==> config.mk <==
export PLATFORM = ihp-sg13g2
export DESIGN_NAME = result_unloader
export DESIGN_NICKNAME = d
export VERILOG_FILES = /design/src/rtl/result_unloader.sv
export SDC_FILE = /design/constraint.sdc
export NUM_CORES = 1
export LEC_CHECK = 0
export BUFFER_PORTS_ARGS = -buffer_cell sg13g2_buf_2
export CAP_MARGIN = 20
export CORE_ASPECT_RATIO = 1.1
export CORE_UTILIZATION = 30
export CTS_BUF_LIST = sg13g2_buf_2 sg13g2_buf_4 sg13g2_buf_8
export CTS_CLUSTER_DIAMETER = 60
export CTS_CLUSTER_SIZE = 5
export DETAILED_ROUTE_END_ITERATION = 12
export HOLD_SLACK_MARGIN = 0.06
export PLACE_DENSITY_LB_ADDON = 0.15
export SYNTH_ARGS = -nofsm -noshare
export SYNTH_HDL_FRONTEND = slang
export SYNTH_SLANG_ARGS = --single-unit
export TNS_END_PERCENT = 100
==> constraint.sdc <==
create_clock -name clk -period 2.1 [get_ports clk]
set_input_delay 0.105 -clock clk [delete_from_list [all_inputs] [get_ports clk]]
set_output_delay 0.105 -clock clk [all_outputs]
set_load 0.02 [all_outputs]
==> src/rtl/result_unloader.sv <==
// Result vector unloader: captures a full result vector in one cycle and
// streams it out one element per valid/ready handshake, lowest index first.
module result_unloader #(
  parameter int ELEM_W = 16,
  parameter int N_ELEM = 4,
  parameter int IDX_W  = (N_ELEM > 2) ? $clog2(N_ELEM) : 1
) (
  input  logic                     clk,
  input  logic                     reset,
  input  logic                     res_valid,
  input  logic [N_ELEM*ELEM_W-1:0] res_data,
  output logic                     res_ready,
  input  logic                     flush,
  output logic [ELEM_W-1:0]        dout,
  output logic [IDX_W-1:0]         dout_idx,
  output logic                     dout_valid,
  output logic                     dout_last,
  input  logic                     dout_ready,
  output logic                     busy,
  output logic                     done
);

  typedef enum logic [1:0] {
    IDLE = 2'd0,
    SEND = 2'd1,
    DONE = 2'd2
  } state_t;

  localparam logic [IDX_W-1:0] LAST_IDX = IDX_W'(N_ELEM - 1);

  state_t                   state_reg, state_next;
  logic [N_ELEM*ELEM_W-1:0] shadow_reg, shadow_next;
  logic [IDX_W-1:0]         idx_reg, idx_next, idx_inc;
  logic [ELEM_W-1:0]        dout_reg, dout_next;
  logic [ELEM_W-1:0]        shadow_elem [N_ELEM];

  // Element view of the shadow register for indexed selection.
  genvar gi;
  generate
    for (gi = 0; gi < N_ELEM; gi++) begin : g_elem
      assign shadow_elem[gi] = shadow_reg[gi*ELEM_W +: ELEM_W];
    end
  endgenerate

  assign idx_inc = idx_reg + IDX_W'(1);

  always_ff @(posedge clk or posedge reset) begin
    if (reset) begin
      state_reg  <= IDLE;
      shadow_reg <= '0;
      idx_reg    <= '0;
      dout_reg   <= '0;
    end else begin
      state_reg  <= state_next;
      shadow_reg <= shadow_next;
      idx_reg    <= idx_next;
      dout_reg   <= dout_next;
    end
  end

  always_comb begin
    state_next  = state_reg;
    shadow_next = shadow_reg;
    idx_next    = idx_reg;
    dout_next   = dout_reg;
    case (state_reg)
      IDLE: begin
        // flush outranks a simultaneous capture request
        if (res_valid && !flush) begin
          shadow_next = res_data;
          dout_next   = res_data[ELEM_W-1:0];
          idx_next    = '0;
          state_next  = SEND;
        end
      end
      SEND: begin
        if (flush) begin
          state_next = IDLE;
        end else if (dout_ready) begin
          if (idx_reg == LAST_IDX) begin
            state_next = DONE;
          end else begin
            idx_next  = idx_inc;
            dout_next = shadow_elem[idx_inc];
          end
        end
      end
      DONE: begin
        state_next = IDLE;
      end
      default: begin
        state_next = IDLE;
      end
    endcase
  end

  // Handshake and status outputs decode directly from the state register.
  assign res_ready  = (state_reg == IDLE);
  assign busy       = (state_reg != IDLE);
  assign done       = (state_reg == DONE);
  assign dout_valid = (state_reg == SEND);
  assign dout_last  = dout_valid && (idx_reg == LAST_IDX);
  assign dout       = dout_reg;
  assign dout_idx   = idx_reg;

endmodule
==> ihp-sg13g2_excerpts/config.mk <==
# Some lines of ihp-sg13g2/config.mk
# A value set with ?= is a default, which the design's own settings replace.
export DONT_USE_CELLS += \
sg13g2_lgcp_1 \
sg13g2_sighold \
sg13g2_slgcp_1 \
sg13g2_dfrbp_2
export CORE_MARGIN ?= 17.5
export PLACE_DENSITY ?= 0.65
export MIN_ROUTING_LAYER    ?= Metal2
export MAX_ROUTING_LAYER    ?= Metal5
==> ihp-sg13g2_excerpts/tech.lef <==
# Some lines of ihp-sg13g2/lef/sg13g2_tech.lef
LAYER Metal2
  TYPE ROUTING ;
  DIRECTION VERTICAL ;
  PITCH 0.48 ;
  WIDTH 0.20 ;
END Metal2
LAYER Metal3
  TYPE ROUTING ;
  DIRECTION HORIZONTAL ;
  PITCH 0.42 ;
  WIDTH 0.20 ;
END Metal3
LAYER Metal4
  TYPE ROUTING ;
  DIRECTION VERTICAL ;
  PITCH 0.48 ;
  WIDTH 0.20 ;
END Metal4
LAYER Metal5
  TYPE ROUTING ;
  DIRECTION HORIZONTAL ;
  PITCH 0.42 ;
  WIDTH 0.20 ;
END Metal5
# Some lines of ihp-sg13g2/lef/sg13g2_stdcell.lef
SITE CoreSite
  CLASS CORE ;
  SIZE 0.48 BY 3.78 ;
END CoreSite
==> ihp-sg13g2_excerpts/setRC.tcl <==
# Some lines of ihp-sg13g2/setRC.tcl
# Resistance in kohm and capacitance in pF, per um of wire. Final timing uses extracted values instead.
set_layer_rc -layer Metal2 -resistance 2.53519E-03 -capacitance 1.69121E-04
set_layer_rc -layer Metal3 -resistance 1.54329E-03 -capacitance 1.82832E-04
set_layer_rc -layer Metal4 -resistance 6.31424E-04 -capacitance 1.66454E-04
set_layer_rc -layer Metal5 -resistance 6.84051E-04 -capacitance 8.57431E-05
set_wire_rc -signal -resistance 2.07259E-03 -capacitance 1.73072E-04
set_wire_rc -clock -resistance 2.48603E-03 -capacitance 1.44812E-04
==> ihp-sg13g2_excerpts/cells.lib <==
/* Parts of the Liberty data used for synthesis and timing (excerpt, values as in the source). It
   holds, for a selection of cell families, the type with the most instances after synthesis (run
   1). Some cells of the worst setup path after layout (run 1) are included. Delay tables are given
   for some arcs of that path. Where several tables fit an arc's edges, the slowest sets its delay;
   tables that set no delay on this path are left out. Other cells, attributes and tables are
   omitted. */
/* ihp-sg13g2/lib/sg13g2_stdcell_typ_1p20V_25C.lib */
library (sg13g2_stdcell_typ_1p20V_25C) {
  delay_model : table_lookup;
  capacitive_load_unit (1,pf);
  leakage_power_unit : "1pW";
  time_unit : "1ns";
  voltage_unit : "1V";
  input_threshold_pct_fall : 50;
  input_threshold_pct_rise : 50;
  nom_temperature : 25;
  nom_voltage : 1.2;
  output_threshold_pct_fall : 50;
  output_threshold_pct_rise : 50;
  slew_lower_threshold_pct_fall : 20;
  slew_lower_threshold_pct_rise : 20;
  slew_upper_threshold_pct_fall : 80;
  slew_upper_threshold_pct_rise : 80;
  operating_conditions (sg13g2_stdcell_typ_1p20V_25C) {
    process : 1;
    temperature : 25;
    voltage : 1.2;
  }
  lu_table_template (TIMING_DELAY_7x7ds1) {
    variable_1 : input_net_transition;
    variable_2 : total_output_net_capacitance;
  }
  cell (sg13g2_buf_1) {
    area : 7.2576;
    pin (X) {
      direction : "output";
      function : "A";
      timing () {
        related_pin : "A";
        timing_sense : positive_unate;
        timing_type : combinational;
        cell_fall (TIMING_DELAY_7x7ds1) {
          index_1 ("0.0186, 0.0966, 0.174, 0.3294, 0.6408, 1.263, 2.5074");
          index_2 ("0.001, 0.0234, 0.039, 0.0648, 0.108, 0.18, 0.3");
          values ( \
            "0.0526983, 0.107891, 0.142774, 0.200168, 0.296146, 0.455843, 0.722237", \
            "0.0854813, 0.142136, 0.177085, 0.234525, 0.330515, 0.491617, 0.756459", \
            "0.105421, 0.163464, 0.198522, 0.256115, 0.352066, 0.511884, 0.778005", \
            "0.132725, 0.194589, 0.229552, 0.287209, 0.383192, 0.54323, 0.809102", \
            "0.16867, 0.237272, 0.27227, 0.32979, 0.425438, 0.585066, 0.851331", \
            "0.212305, 0.292907, 0.329177, 0.387075, 0.482603, 0.641712, 0.908017", \
            "0.262584, 0.362418, 0.402889, 0.463657, 0.559591, 0.719389, 0.985341" \
          );
        }
      }
    }
    pin (A) {
      direction : "input";
      capacitance : 0.00226339;
      rise_capacitance : 0.00229273;
      fall_capacitance : 0.00223405;
    }
  }
  cell (sg13g2_buf_2) {
    area : 9.072;
    cell_leakage_power : 181.545;
    pin (X) {
      direction : "output";
      function : "A";
    }
    pin (A) {
      direction : "input";
      capacitance : 0.00261926;
      rise_capacitance : 0.002663;
      fall_capacitance : 0.00257552;
    }
  }
  cell (sg13g2_dfrbpq_1) {
    area : 48.9888;
    cell_leakage_power : 510.516;
    pin (Q) {
      direction : "output";
      function : "IQ";
    }
    pin (CLK) {
      direction : "input";
      capacitance : 0.00276968;
      rise_capacitance : 0.00296935;
      fall_capacitance : 0.00253673;
    }
    pin (D) {
      direction : "input";
      capacitance : 0.00141962;
      rise_capacitance : 0.00140953;
      fall_capacitance : 0.00142972;
    }
    pin (RESET_B) {
      direction : "input";
      capacitance : 0.00508666;
      rise_capacitance : 0.00509659;
      fall_capacitance : 0.00507838;
    }
    ff (IQ,IQN) {
      clear : "RESET_B'";
      clocked_on : "CLK";
      next_state : "D";
    }
  }
  cell (sg13g2_mux2_1) {
    area : 18.144;
    cell_leakage_power : 246.339;
    pin (X) {
      direction : "output";
      function : "(!S*A0)+(S*A1)";
      timing () {
        related_pin : "S";
        timing_sense : negative_unate;
        timing_type : combinational;
        when : "(A0 * !A1)";
        cell_rise (TIMING_DELAY_7x7ds1) {
          index_1 ("0.0186, 0.0966, 0.174, 0.3294, 0.6408, 1.263, 2.5074");
          index_2 ("0.001, 0.0234, 0.039, 0.0648, 0.108, 0.18, 0.3");
          values ( \
            "0.115562, 0.184804, 0.228487, 0.300162, 0.420002, 0.619189, 0.950864", \
            "0.148863, 0.218209, 0.261906, 0.333675, 0.453421, 0.652689, 0.984593", \
            "0.169573, 0.238893, 0.282511, 0.354227, 0.473924, 0.673092, 1.00505", \
            "0.198968, 0.268352, 0.312032, 0.383808, 0.503451, 0.702602, 1.03451", \
            "0.239616, 0.309238, 0.352924, 0.424786, 0.544443, 0.743686, 1.07545", \
            "0.291374, 0.361519, 0.405289, 0.477068, 0.596893, 0.796155, 1.12786", \
            "0.354329, 0.426147, 0.46997, 0.541779, 0.661602, 0.861093, 1.19323" \
          );
        }
      }
    }
    pin (A0) {
      direction : "input";
      capacitance : 0.00278055;
      rise_capacitance : 0.00282301;
      fall_capacitance : 0.00273808;
    }
    pin (A1) {
      direction : "input";
      capacitance : 0.00288461;
      rise_capacitance : 0.0029269;
      fall_capacitance : 0.00284232;
    }
    pin (S) {
      direction : "input";
      capacitance : 0.00505031;
      rise_capacitance : 0.00509659;
      fall_capacitance : 0.00500403;
    }
  }
  cell (sg13g2_nand3_1) {
    area : 9.072;
    cell_leakage_power : 87.1848;
    pin (Y) {
      direction : "output";
      function : "!(A*B*C)";
    }
    pin (A) {
      direction : "input";
      capacitance : 0.00287977;
      rise_capacitance : 0.00291574;
      fall_capacitance : 0.0028438;
    }
    pin (B) {
      direction : "input";
      capacitance : 0.00300949;
      rise_capacitance : 0.00311491;
      fall_capacitance : 0.00290407;
    }
    pin (C) {
      direction : "input";
      capacitance : 0.00297917;
      rise_capacitance : 0.00310025;
      fall_capacitance : 0.00285809;
    }
  }
  cell (sg13g2_nand3b_1) {
    area : 12.7008;
    pin (Y) {
      direction : "output";
      function : "!(!A_N*B*C)";
      timing () {
        related_pin : "A_N";
        timing_sense : positive_unate;
        timing_type : combinational;
        cell_fall (TIMING_DELAY_7x7ds1) {
          index_1 ("0.0186, 0.0966, 0.174, 0.3294, 0.6408, 1.263, 2.5074");
          index_2 ("0.001, 0.0234, 0.039, 0.0648, 0.108, 0.18, 0.3");
          values ( \
            "0.0761481, 0.214057, 0.307378, 0.461502, 0.71923, 1.14883, 1.86472", \
            "0.107709, 0.245637, 0.339225, 0.493611, 0.751407, 1.18122, 1.89755", \
            "0.127132, 0.265134, 0.35891, 0.513288, 0.772956, 1.2013, 1.91731", \
            "0.155041, 0.292877, 0.386609, 0.541097, 0.799201, 1.22905, 1.94541", \
            "0.192686, 0.330485, 0.424028, 0.578499, 0.836764, 1.26663, 1.98261", \
            "0.239366, 0.381156, 0.473999, 0.627672, 0.88559, 1.31557, 2.03175", \
            "0.293573, 0.447047, 0.540555, 0.693723, 0.950757, 1.38022, 2.09688" \
          );
        }
      }
    }
    pin (A_N) {
      direction : "input";
      capacitance : 0.00222256;
      rise_capacitance : 0.00225252;
      fall_capacitance : 0.00219259;
    }
    pin (B) {
      direction : "input";
      capacitance : 0.00297309;
      rise_capacitance : 0.00307879;
      fall_capacitance : 0.00286738;
    }
    pin (C) {
      direction : "input";
      capacitance : 0.00298984;
      rise_capacitance : 0.00311115;
      fall_capacitance : 0.00286853;
    }
  }
}
After elaboration in Yosys (flattened, before gate mapping):

Index checks and enable logic that the tools add are counted.

* add/sub/neg operators: 1
* order comparisons: 1
* equality and inequality tests: 9
* mux-type cells: 18
* bitwise operators: 1
* reductions and logical operators: 9

Operators with widths (number)
* $mux W16: 6
* $bmux W16 S2: 1
* $pmux W16 S2: 1
* $mux W2: 8
* $pmux W2 S2: 2
* $ne A3 B2 Y1 const B: 2
* $reduce_and A5 Y1: 1
* $eq A2 B2 Y1 const B: 2
* $ne A2 B1 Y1 const B: 2
* $ne A2 B2 Y1 const B: 2
* $reduce_bool A2 Y1: 2
* $ge A3 B3 Y1 const B: 1
* $not A2 Y3: 1
* $reduce_and A3 Y1: 1
* $add A2 B1 Y2 const B: 1
* $eq A2 B1 Y1 const B: 1
* $logic_and A1 B1 Y1: 2
* $logic_not A2 Y1: 1
* $reduce_and A2 Y1: 1
* $logic_not A1 Y1: 1

* bits in registers: 84
* input bits: 69

Depth between registers and ports, before layout:

Gate-level depths: netlist (run 1).

* word-level depth: 9
* gate-level depth with buffers: 8
* mapped depth without buffers: 5

Worst setup path after synthesis (run 1):

OpenSTA, ideal clock, no wires.

* path kind: register to register
* from: register state_reg[0]
* to: register dout_reg[3], in the netlist dout[3]
* setup time: 0.122 ns
* data arrival time: 1.018 ns
* path slack: 0.960 ns
* stages on the path, launching flop included: 9
* path buffers: 3
* cell sequence: dfrbpq_1 > or2_1 > inv_2 > nand3b_1 > buf_2 > o21ai_1 > buf_4 > buf_8 > mux2_1

* longest elaborated chain between the ends: 3

Ends and longest elaborated chain
* from (decl): RTL line 31 `state_t state_reg, state_next;`
* from (signal assigned): RTL line 54 `state_reg <= state_next;`
* $logic_not A2 Y1 (*)
* named net res_ready: RTL line 12 `output logic res_ready,`
* $ne A2 B1 Y1 (no line) or $reduce_bool A2 Y1 (tied branches)
* $reduce_and A5 Y1 (no line)
* to (signal assigned): RTL line 57 `dout_reg <= dout_next;`
* to (decl): RTL line 34 `logic [ELEM_W-1:0] dout_reg, dout_next;`

The timed path passes the listed nets; every way through them passes the cells marked *.
A chain may end at the register's enable or synchronous reset.

Worst setup path in the final report (run 1):

* from: input flush
* to: register shadow_reg[60]

* longest elaborated chain between the ends: 3

Ends and longest elaborated chain
* from (decl): RTL line 13 `input logic flush,`
* $logic_not A1 Y1: RTL line 69 `if (res_valid && !flush) begin`
* $logic_and A1 B1 Y1: RTL line 69
* $reduce_and A2 Y1 (no line)
* to (signal assigned): RTL line 55 `shadow_reg <= shadow_next;`
* to (decl): RTL line 32 `logic [N_ELEM*ELEM_W-1:0] shadow_reg, shadow_next;`

No other way between the ends.

Use of the excerpt's cells after synthesis (run 1):

Instances and area
* mux2_1: number 110, area 1995.8 µm²
* dfrbpq_1: number 84, area 4115.1 µm²
* nand3_1: number 31, area 281.2 µm²
* nand3b_1: number 18, area 228.6 µm²
* buf_2: number 9, area 81.6 µm²
* buf_1: number 9, area 65.3 µm²
* other types (14): number 45, area 411.9 µm²
* all cells: number 306, area 7179.6 µm²

Slew, load and delay along the final worst setup path (run 1):

Loads are pin plus wire capacitance. Wire resistance can move a delay away from a plain table lookup.

* path kind: input to register
* input arrival: 0.1050 ns

Arcs
* dlygate4sd3_1: timing arc A to X, transitions fall to fall, input wire delay 0.0000 ns, input slew 0.0001 ns, fanout 1, load 0.0033 pF, cell delay 0.3568 ns, arrival at the output 0.4619 ns
* buf_2: timing arc A to X, transitions fall to fall, input wire delay 0.0000 ns, input slew 0.0379 ns, fanout 5, load 0.0250 pF, cell delay 0.1022 ns, arrival at the output 0.5641 ns
* nand3b_1: timing arc A_N to Y, transitions fall to fall, input wire delay 0.0004 ns, input slew 0.0505 ns, fanout 7, load 0.0408 pF, cell delay 0.3308 ns, arrival at the output 0.8952 ns
* buf_1: timing arc A to X, transitions fall to fall, input wire delay 0.0004 ns, input slew 0.3513 ns, fanout 8, load 0.0379 pF, cell delay 0.2296 ns, arrival at the output 1.1252 ns
* buf_2: timing arc A to X, transitions fall to fall, input wire delay 0.0009 ns, input slew 0.1250 ns, fanout 4, load 0.0204 pF, cell delay 0.1328 ns, arrival at the output 1.2590 ns
* buf_1: timing arc A to X, transitions fall to fall, input wire delay 0.0003 ns, input slew 0.0456 ns, fanout 8, load 0.0515 pF, cell delay 0.1817 ns, arrival at the output 1.4409 ns
* mux2_1: timing arc S to X, transitions fall to rise, input wire delay 0.0007 ns, input slew 0.1637 ns, fanout 1, load 0.0031 pF, cell delay 0.1733 ns, arrival at the output 1.6150 ns

* data arrival time: 1.6150 ns
* required time: 2.2108 ns
* path slack: 0.5957 ns

==> results of run 1 <==
-- cells in the final DEF, fill, tap and decap left out --
cell type,n
mux2_1,110
buf_2,92
dfrbpq_1,84
buf_1,43
dlygate4sd3_1,41
nand3_1,31
nand3b_1,18
nand2_1,18
buf_8,17
inv_1,15
and2_1,4
o21ai_1,4
inv_2,2
nand2b_1,2
nor3_1,2
buf_4,2
or2_1,1
a221oi_1,1
or4_1,1
nor2b_1,1
a21o_1,1
-- power by group --
group          switching, mW  total (mW)  internal, mW
sequential             0.135        2.78          2.65
combinational          0.371       0.887         0.516
clock                  0.432        1.04         0.606
total                  0.938        4.71          3.77
-- metrics by stage --
stage / total power [mW] / cells
floorplan: 3.360 / 306
global placement: 3.671 / 420
detailed placement: 3.672 / 420
CTS: 4.750 / 471
global route: 4.938 / 490
finish: 4.711 / 490
-- path summary, 6_finish.rpt --
kind,start,to
max reg2reg,state_reg[0]$_DFFE_PP0P_,shadow_reg[60]$_DFFE_PP0P_
min,res_data[60],shadow_reg[60]$_DFFE_PP0P_
min reg2reg,shadow_reg[3]$_DFFE_PP0P_,shadow_reg[3]$_DFFE_PP0P_
min in group asynchronous,reset,shadow_reg[54]$_DFFE_PP0P_
max in group asynchronous,reset,shadow_reg[37]$_DFFE_PP0P_
max,flush,shadow_reg[60]$_DFFE_PP0P_
-- cell type report --
class,count,area share (%)
Sequential cell,84,44.43
Inverter,5,0.3330
Clock buffer,17,4.329
Timing Repair Buffer,178,19.92
Clock inverter,12,0.7052
Multi-Input combinational cell,194,30.28
-- routing by layer --
layer | wire length (µm) | vias to the layer above | share of wire (%) | track usage (%)
Metal1 | - | 1515 | - | -
Metal2 | 7783 | 1275 | 52 | 13.99
Metal3 | 7124 | 27 | 47 | 9.732
Metal4 | 171 | 0 | 1.1 | 0.08726
Metal5 | 0 | - | 0 | 0
-- what timing repair did --
item,in CTS,in global routing
hold endpoints to repair,22,19
hold buffers,22,19
endpoints found under the setup margin,0,0
-- kinds of logic (layout without fill, tap and decap cells) --
| group | Yosys count | count (layout) | share of synthesized area [%] |
|---|---|---|---|
| flops | 84 | 84 | 57.32 |
| mux | 110 | 110 | 27.80 |
| buf+inv | 28 | 212 | 3.614 |
| compound gates | 6 | 6 | 0.8845 |
| simple gates | 78 | 78 | 10.39 |
==> impl_metrics.json, run 1 <==
{
  "p_leak_nw": 946.8,
  "fin_nets": 549,
  "path_clk_slew_ns": 0.03,
  "cts_root_buffer": "buf_8",
  "hold_class": "input pin to register",
  "p_per_area_nw_per_um2": 508.6,
  "core_area_um2": 23320,
  "slowest_delay_ns": 0.36,
  "clock_latency_ns": 0.23,
  "start_util_pct": 30.79,
  "critPathLaunchType": "input pin",
  "drv_fanout": 1,
  "fin_tns_setup_ns": 0,
  "die_y_um": 197.3,
  "slew_headroom_pct": 85.99,
  "stdcell_area_um2": 9263,
  "post-route-min-period_ns": 1.504,
  "htree_levels": 4,
  "area_growth_syn_to_layout_pct": 29.01,
  "die_area_um2": 36000,
  "path_buf_inv": 5,
  "dpl_cell_area_um2": 8127,
  "fin_crit_sh_pct": 71.63,
  "yosysSeqAreaShare_pct": 57.32,
  "grt_max_degree": 17,
  "grt_pass1_vias": 3192,
  "multi_input_area_um2": 2805,
  "max_freq_ghz": 0.6648,
  "wl_um": 15080,
  "max_slew.worst_pin.slew_ns": 0.3513,
  "synth_common_cells": "mux2_1, dfrbpq_1, nand3_1, nand2_1, nand3b_1",
  "diodes": 0,
  "grt.overflow.total": 0,
  "critPathTopFamily": "buffers and inverters",
  "worstPathArrival_ns": 1.62,
  "drc": 0,
  "hold_viol": 0,
  "cp-end-kind": "register",
  "rsz0062_at_grt": "false",
  "firstDrtPassIters": 4,
  "crit_fanout": 8,
  "grt_use_total_pct": 5.840,
  "r2r_setup_slack_ns": 0.61,
  "drive_gt1_share_pct": 23.06,
  "cts.path.max_buffers": 2,
  "fin_util_pct": 39.72,
  "portBuffers": 91,
  "ant_nets": 0,
  "crit_path_top_delay_cell": "dlygate4sd3_1",
  "regArea_um2": 4115,
  "crit_chain": "dlygate4sd3_1 > buf_2 > nand3b_1 > buf_1 > buf_2 > buf_1 > mux2_1",
  "largest_reg_flops": 64,
  "violations": "fanout limit",
  "critical_path_class": "input pin to register",
  "place_ws_ns": 0.5855,
  "irDropWorstVdd_mv": 5.098,
  "syn_avg_cell_area_um2": 23.46,
  "cts_resized": 0,
  "fillers": 1416,
  "final_max_slew_viol_count": 0,
  "antenna_found_initial": 0,
  "whs_ns": 0.07514,
  "cts_sinks": 84,
  "synthCells": 306,
  "vias": 2817,
  "hold_depth": 2,
  "die_x_um": 182.5,
  "synth_area_um2": 7180,
  "crit_required_ns": 2.21,
  "cts_setup_buffers": 0,
  "outcome": "complete, but fails checks",
  "setup_viol": 0,
  "io_pins": 92,
  "synth_most_common_cell": "mux2_1",
  "yosys.area.top_type": "dfrbpq_1",
  "wl_per_cell_um": 30.77,
  "synth_cell_types": 20,
  "via_per_inst": 5.749,
  "gp_congestion": 0.4958,
  "cts_buffers": 17,
  "grt_pass1_wl_um": 23000,
  "syn-num-nets": 375,
  "reg2reg_depth": 7,
  "crit_cells": 7,
  "cts_tree": "done",
  "synthFlopType": "dfrbpq_1",
  "synth_seq_cells": 84,
  "worst_slack_ns": 0.5957,
  "place_hpwl_um": 12030,
  "fp-row-count": 42,
  "yosys_warnings": 1,
  "finalClockSkew_ns": 0.002487,
  "synthTopCellsByArea": "dfrbpq_1, mux2_1, nand3_1",
  "tapcell.inserted": 0,
  "synth_top_area_share_pct": 57.32,
  "drv_cap": 0,
  "drt-initial-drc-count": 70
}
Note: power is estimated with default switching activity, not from simulation.
==> run 2: changes to the inputs <==
--- a/config.mk
+++ b/config.mk
@@ -5,6 +5,7 @@
 export SDC_FILE = /design/constraint.sdc
 export NUM_CORES = 1
 export LEC_CHECK = 0
+export ABC_AREA = 1
 export BUFFER_PORTS_ARGS = -buffer_cell sg13g2_buf_2
 export CAP_MARGIN = 20
 export CORE_ASPECT_RATIO = 1.1
==> constraint.sdc (replaced) <==
create_clock -name clk -period 1.3 [get_ports clk]
set_input_delay 0.065 -clock clk [delete_from_list [all_inputs] [get_ports clk]]
set_output_delay 0.065 -clock clk [all_outputs]
set_load 0.02 [all_outputs]
==> impl_metrics.json, run 2 <==
{
  "fillers": 1530,
  "wl_per_cell_um": 29.11,
  "cts_resized": 0,
  "finalClockSkew_ns": 0.004283,
  "antenna_found_initial": 0,
  "fin_crit_sh_pct": 92.49,
  "die_x_um": 186.0,
  "cts_sinks": 84,
  "outcome": "complete, but fails checks",
  "layout_commonest_cell": "nand2_1",
  "gr-max-usage-layer": "Metal2",
  "drive_gt1_share_pct": 22.82,
  "critical_path_class": "input pin to register",
  "cts.path.max_buffers": 2,
  "p_leak_nw": 975.9,
  "crit_path_top_delay_cell": "dlygate4sd3_1",
  "final_max_slew_viol_count": 0,
  "ant_nets": 0,
  "io_pins": 92,
  "post-route-min-period_ns": 1.202,
  "regArea_um2": 4115,
  "grt_max_degree": 17,
  "crit_required_ns": 1.41,
  "hold_viol": 0,
  "area_growth_syn_to_layout_pct": 32.37,
  "max_freq_ghz": 0.8317,
  "vias": 3345,
  "yosys_warnings": 1,
  "wl_metal2_um": 9934,
  "cts_root_buffer": "buf_8",
  "multi_input_area_um2": 2934,
  "die_y_um": 201.1,
  "p_per_area_nw_per_um2": 773.3,
  "slew_headroom_pct": 90.09,
  "synth_cell_types": 22,
  "grt_util_metal4_pct": 0,
  "synth_common_cells": "nand2_1, dfrbpq_1, mux2_1, a21oi_1, nand3_1",
  "fin_util_pct": 40.68,
  "synth_top_area_share_pct": 54.66,
  "synth_area_um2": 7528,
  "cts_buffers": 17,
  "worstPathArrival_ns": 1.32,
  "grt_use_total_pct": 6.715,
  "grt.metal2_usage_pct": 16.96,
  "synth_most_common_cell": "nand2_1",
  "wl_um": 17990,
  "critPathLaunchType": "input pin",
  "via_per_inst": 5.413,
  "syn_avg_cell_area_um2": 18.96,
  "firstDrtPassIters": 4,
  "largest_reg_flops": 64,
  "cts_tree": "done",
  "grt.overflow.total": 0,
  "use_metal3_pct": 10.55,
  "synthTopCellsByArea": "dfrbpq_1, mux2_1, nand2_1",
  "die_area_um2": 37420,
  "gp_congestion": 0.4979,
  "cp-end-kind": "register",
  "crit_fanout": 8,
  "synthCells": 397,
  "slowest_delay_ns": 0.36,
  "clock_latency_ns": 0.23,
  "layoutNonFillerInstCount": 618,
  "metal4_length_um": 159,
  "crit_chain": "dlygate4sd3_1 > buf_2 > inv_1 > nand3_1 > buf_2 > buf_1 > a21oi_1 > nand2_1 > nand2_1",
  "path_clk_slew_ns": 0.03,
  "grt_pass1_wl_um": 27060,
  "diodes": 0,
  "max_slew.worst_pin.slew_ns": 0.2486,
  "irDropWorstVdd_mv": 69.32,
  "violations": "fanout limit",
  "htree_levels": 4,
  "drv_fanout": 1,
  "hold_class": "input pin to register",
  "setup_viol": 0,
  "portBuffers": 91,
  "start_util_pct": 30.73,
  "placedCellCount": 523,
  "yosysSeqAreaShare_pct": 54.66,
  "drv_cap": 0,
  "core_area_um2": 24500,
  "synthFlopType": "dfrbpq_1",
  "fin_tns_setup_ns": 0,
  "drt-initial-drc-count": 138,
  "synth_seq_cells": 84,
  "fp-row-count": 43,
  "yosys.area.top_type": "dfrbpq_1",
  "tapcell.inserted": 0,
  "layout_common_cells": "nand2_1, buf_2, dfrbpq_1, dlygate4sd3_1, mux2_1",
  "wl_metal3_um": 7894,
  "drc": 0,
  "rsz0062_at_grt": "false",
  "fin_nets": 677,
  "grt_pass1_vias": 3678,
  "syn-num-nets": 466,
  "place_hpwl_um": 14140
}
==> run 2: changes by cell type after synthesis, moves of 7 or more <==
cell and delta:
buf_1 -7, buf_8 +10, a21oi_1 +26, a21oi_2 +8, nand2_1 +88, mux2_1 -48
nor2b_1 +17, nand3b_1 -18, nor2_1 +22
==> run 2: what timing repair did <==
item	4_1_cts	5_1_grt
setup buffers	0	0
hold endpoints to repair	66	0
hold buffers	66	0
==> run 2: worst max-delay path, delay by kind of cell <==
kind                   cells  cell delay [ns]
buffers and inverters      5             0.88
AO/OA/AOI/OAI              1             0.11
AND/OR/NAND/NOR            3             0.26
==> run 2: layer usage <==
layer | vias to the layer above | part of all wire [%]
Metal1 | 1814 | -
Metal5 | - | 0
Metal3 | 22 | 44
Metal4 | 0 | 0.88
Metal2 | 1509 | 55
==> run 2: path summary, 6_finish.rpt <==
kind | slack (ns) | startpoint | depth (start not counted) | endpoint
hold reg to reg | 0.29 | dout[8]$_DFFE_PP0P_ | 2 | dout[8]$_DFFE_PP0P_
max in group asynchronous | 0.77 | reset | 4 | shadow_reg[57]$_DFFE_PP0P_
min in group asynchronous | 0.13 | reset | 2 | shadow_reg[44]$_DFFE_PP0P_
setup reg to reg | 0.12 | dout_idx[1]$_DFFE_PP0P_ | 3 | state_reg[1]$_DFFE_PP0P_
setup / recovery | 0.1 | flush | 9 | dout[4]$_DFFE_PP0P_
hold / removal | 0.12 | dout_ready | 4 | state_reg[0]$_DFFE_PP0P_
==> run 2: stage by stage <==
stage	hold slack [ns]	instance area, µm²	power, mW	worst slack, ns
detailed placement	0.2245	8421	5.981	0.1262
floorplan	0.1257	7530	5.444	0.2952
CTS	0.09587	9965	7.801	0.1070
global route	0.1164	9965	8.079	0.02337
finish	0.1181	9965	7.706	0.09758
global placement	0.2190	8421	5.986	0.1511
==> run 2: logic make-up after synthesis <==
group	after synthesis	synth area share [%]
buffers and inverters	33	6.363
multiplexers	62	14.94
AND/OR/NAND/NOR	181	18.99
flip-flops	84	54.66
AO/OA/AOI/OAI	37	5.037
==> run 2: power breakdown <==
part | internal [mW] | switching, mW | total [mW]
sequential | 4.27 | 0.257 | 4.53
combinational | 0.752 | 0.747 | 1.50
clock | 0.979 | 0.695 | 1.68
total | 6.01 | 1.70 | 7.71
==> run 2: area by class of cell <==
cell class / instances / area share, %
clock inverter: 12 / 0.6555
inverter: 12 / 0.8194
clock buffer: 17 / 4.024
sequential: 84 / 41.30
timing repair buffer: 213 / 23.76
multi-input combinational: 280 / 29.44
==> run 3: changes to the inputs <==
--- a/config.mk
+++ b/config.mk
@@ -15,7 +15,7 @@
 export CTS_CLUSTER_SIZE = 5
 export DETAILED_ROUTE_END_ITERATION = 12
 export HOLD_SLACK_MARGIN = 0.06
-export PLACE_DENSITY_LB_ADDON = 0.15
+export PLACE_DENSITY = 0.49
 export SYNTH_ARGS = -nofsm -noshare
 export SYNTH_HDL_FRONTEND = slang
 export SYNTH_SLANG_ARGS = --single-unit
==> constraint.sdc (replaced) <==
create_clock -name clk -period 1.4 [get_ports clk]
set_input_delay 0.07 -clock clk [delete_from_list [all_inputs] [get_ports clk]]
set_output_delay 0.07 -clock clk [all_outputs]
set_load 0.02 [all_outputs]
==> impl_metrics.json, run 3 (same netlist as run 2, synthesis figures left out) <==
{
  "hold_viol": 0,
  "max_slew.worst_pin.slew_ns": 0.2542,
  "cts_root_buffer": "buf_8",
  "fin_crit_sh_pct": 89.51,
  "layout_commonest_cell": "nand2_1",
  "area_growth_syn_to_layout_pct": 32.01,
  "io_pins": 92,
  "rsz0062_at_grt": "false",
  "post-route-min-period_ns": 1.253,
  "crit_required_ns": 1.51,
  "diodes": 0,
  "cp-end-kind": "register",
  "worstPathArrival_ns": 1.36,
  "via_per_inst": 5.476,
  "gp_congestion": 0.5156,
  "grt_max_degree": 17,
  "violations": "fanout limit",
  "grt_pass1_vias": 3675,
  "cts_buffers": 17,
  "whs_ns": 0.1405,
  "clock_latency_ns": 0.23,
  "p_leak_nw": 978.1,
  "top_layer": "Metal4",
  "core_area_um2": 24500,
  "outcome": "complete, but fails checks",
  "wl_um": 17740,
  "max_freq_ghz": 0.7980,
  "ant_nets": 0,
  "drc": 0,
  "die_area_um2": 37420,
  "path_clk_slew_ns": 0.03,
  "finalClockSkew_ns": 0.002419,
  "drive_gt1_share_pct": 22.44,
  "antenna_found_initial": 0,
  "final_max_slew_viol_count": 0,
  "die_x_um": 186.0,
  "metal4_length_um": 137,
  "crit_fanout": 7,
  "r2r_start": "state_reg[0]$_DFFE_PP0P_",
  "irDropWorstVdd_mv": 17.49,
  "wl_metal2_um": 9672,
  "layout_common_cells": "nand2_1, buf_2, dfrbpq_1, dlygate4sd3_1, mux2_1",
  "fp-row-count": 43,
  "critPathLaunch": "state_reg[0]$_DFFE_PP0P_",
  "cts_resized": 0,
  "cts.path.max_buffers": 2,
  "drv_cap": 0,
  "grt_use_total_pct": 6.469,
  "wl_metal3_um": 7928,
  "portBuffers": 91,
  "finalPower_mw": 7.154,
  "crit_end": "state_reg[1]$_DFFE_PP0P_",
  "start_util_pct": 30.73,
  "place_hpwl_um": 13870,
  "r2r-end": "state_reg[1]$_DFFE_PP0P_",
  "slew_headroom_pct": 89.86,
  "place_ws_ns": 0.1989,
  "die_y_um": 201.1,
  "cts_sinks": 84,
  "hold_class": "input pin to async pin",
  "largest_reg_flops": 64,
  "drv_fanout": 1,
  "setup_viol": 0,
  "wl_per_cell_um": 28.84,
  "firstDrtPassIters": 4,
  "grt.overflow.total": 0,
  "tapcell.inserted": 0,
  "htree_levels": 4,
  "reg2reg_depth": 6,
  "worst_slack_ns": 0.1469,
  "p_per_area_nw_per_um2": 719.9,
  "vias": 3368,
  "critPathLaunchType": "register",
  "r2r_setup_slack_ns": 0.15,
  "grt_pass1_wl_um": 26320,
  "critical_path_class": "register to register",
  "cts_tree": "done",
  "fin_nets": 674,
  "fin_tns_setup_ns": 0,
  "drt-initial-drc-count": 105
}
run 3: changes by cell type in the layout (fill, tap and decap cells not counted):
| cell | previous run | this run |
|---|---|---|
| buf_2 | 101 | 98 |
run 3: worst min path at each step:
stage          cells past startpoint  slack [ns]                          to
6_report                           2        0.14  shadow_reg[13]$_DFFE_PP0P_
3_5_place_dp                       2        0.23    state_reg[1]$_DFFE_PP0P_
4_1_cts                            2        0.13  shadow_reg[13]$_DFFE_PP0P_
5_1_grt                            2        0.14  shadow_reg[13]$_DFFE_PP0P_
2_1_floorplan                      1        0.13    state_reg[1]$_DFFE_PP0P_
3_3_place_gp                       2        0.23    state_reg[1]$_DFFE_PP0P_
run 3: where the power goes:
| group | internal, mW | total [mW] | switching [mW] |
|---|---|---|---|
| registers | 3.97 | 4.21 | 0.237 |
| clock network | 0.909 | 1.55 | 0.643 |
| logic | 0.691 | 1.39 | 0.703 |
run 3: final cells by class:
class / count / area [µm²]
flip-flops and latches: 84 / 4115
clock inverters: 12 / 65.32
inverters: 12 / 81.65
multi-input cells: 280 / 2934
repair buffers: 210 / 2341
fillers: 1524 / 14560
clock buffers: 17 / 401.0
run 3: what timing repair did:
item,4_1_cts,5_1_grt
endpoints found under the hold margin,65,0
setup endpoints to repair,0,1
hold buffers,66,0
setup buffers,0,2
run 3: per-layer routing:
layer,global-route usage (%),up-vias
Metal5,0,-
Metal4,0,0
Metal3,10.43,30
Metal2,16.00,1523
Metal1,-,1815
run 3: per-stage QoR:
step           instances  instance area, µm²  util, %
6_report             615                9937    40.56
4_1_cts              613                9923    40.51
3_5_place_dp         518                8379    34.20
2_1_floorplan        397                7530        -
5_1_grt              615                9937    40.56
3_3_place_gp         518                8379    34.20
run 3: critical path: stages (launching register included):
cell           delay (ns)
dfrbpq_1             0.21
inv_2                0.05
nor2_2               0.14
inv_4                0.09
buf_2                0.13
nor4_1               0.11
dlygate4sd3_1        0.40
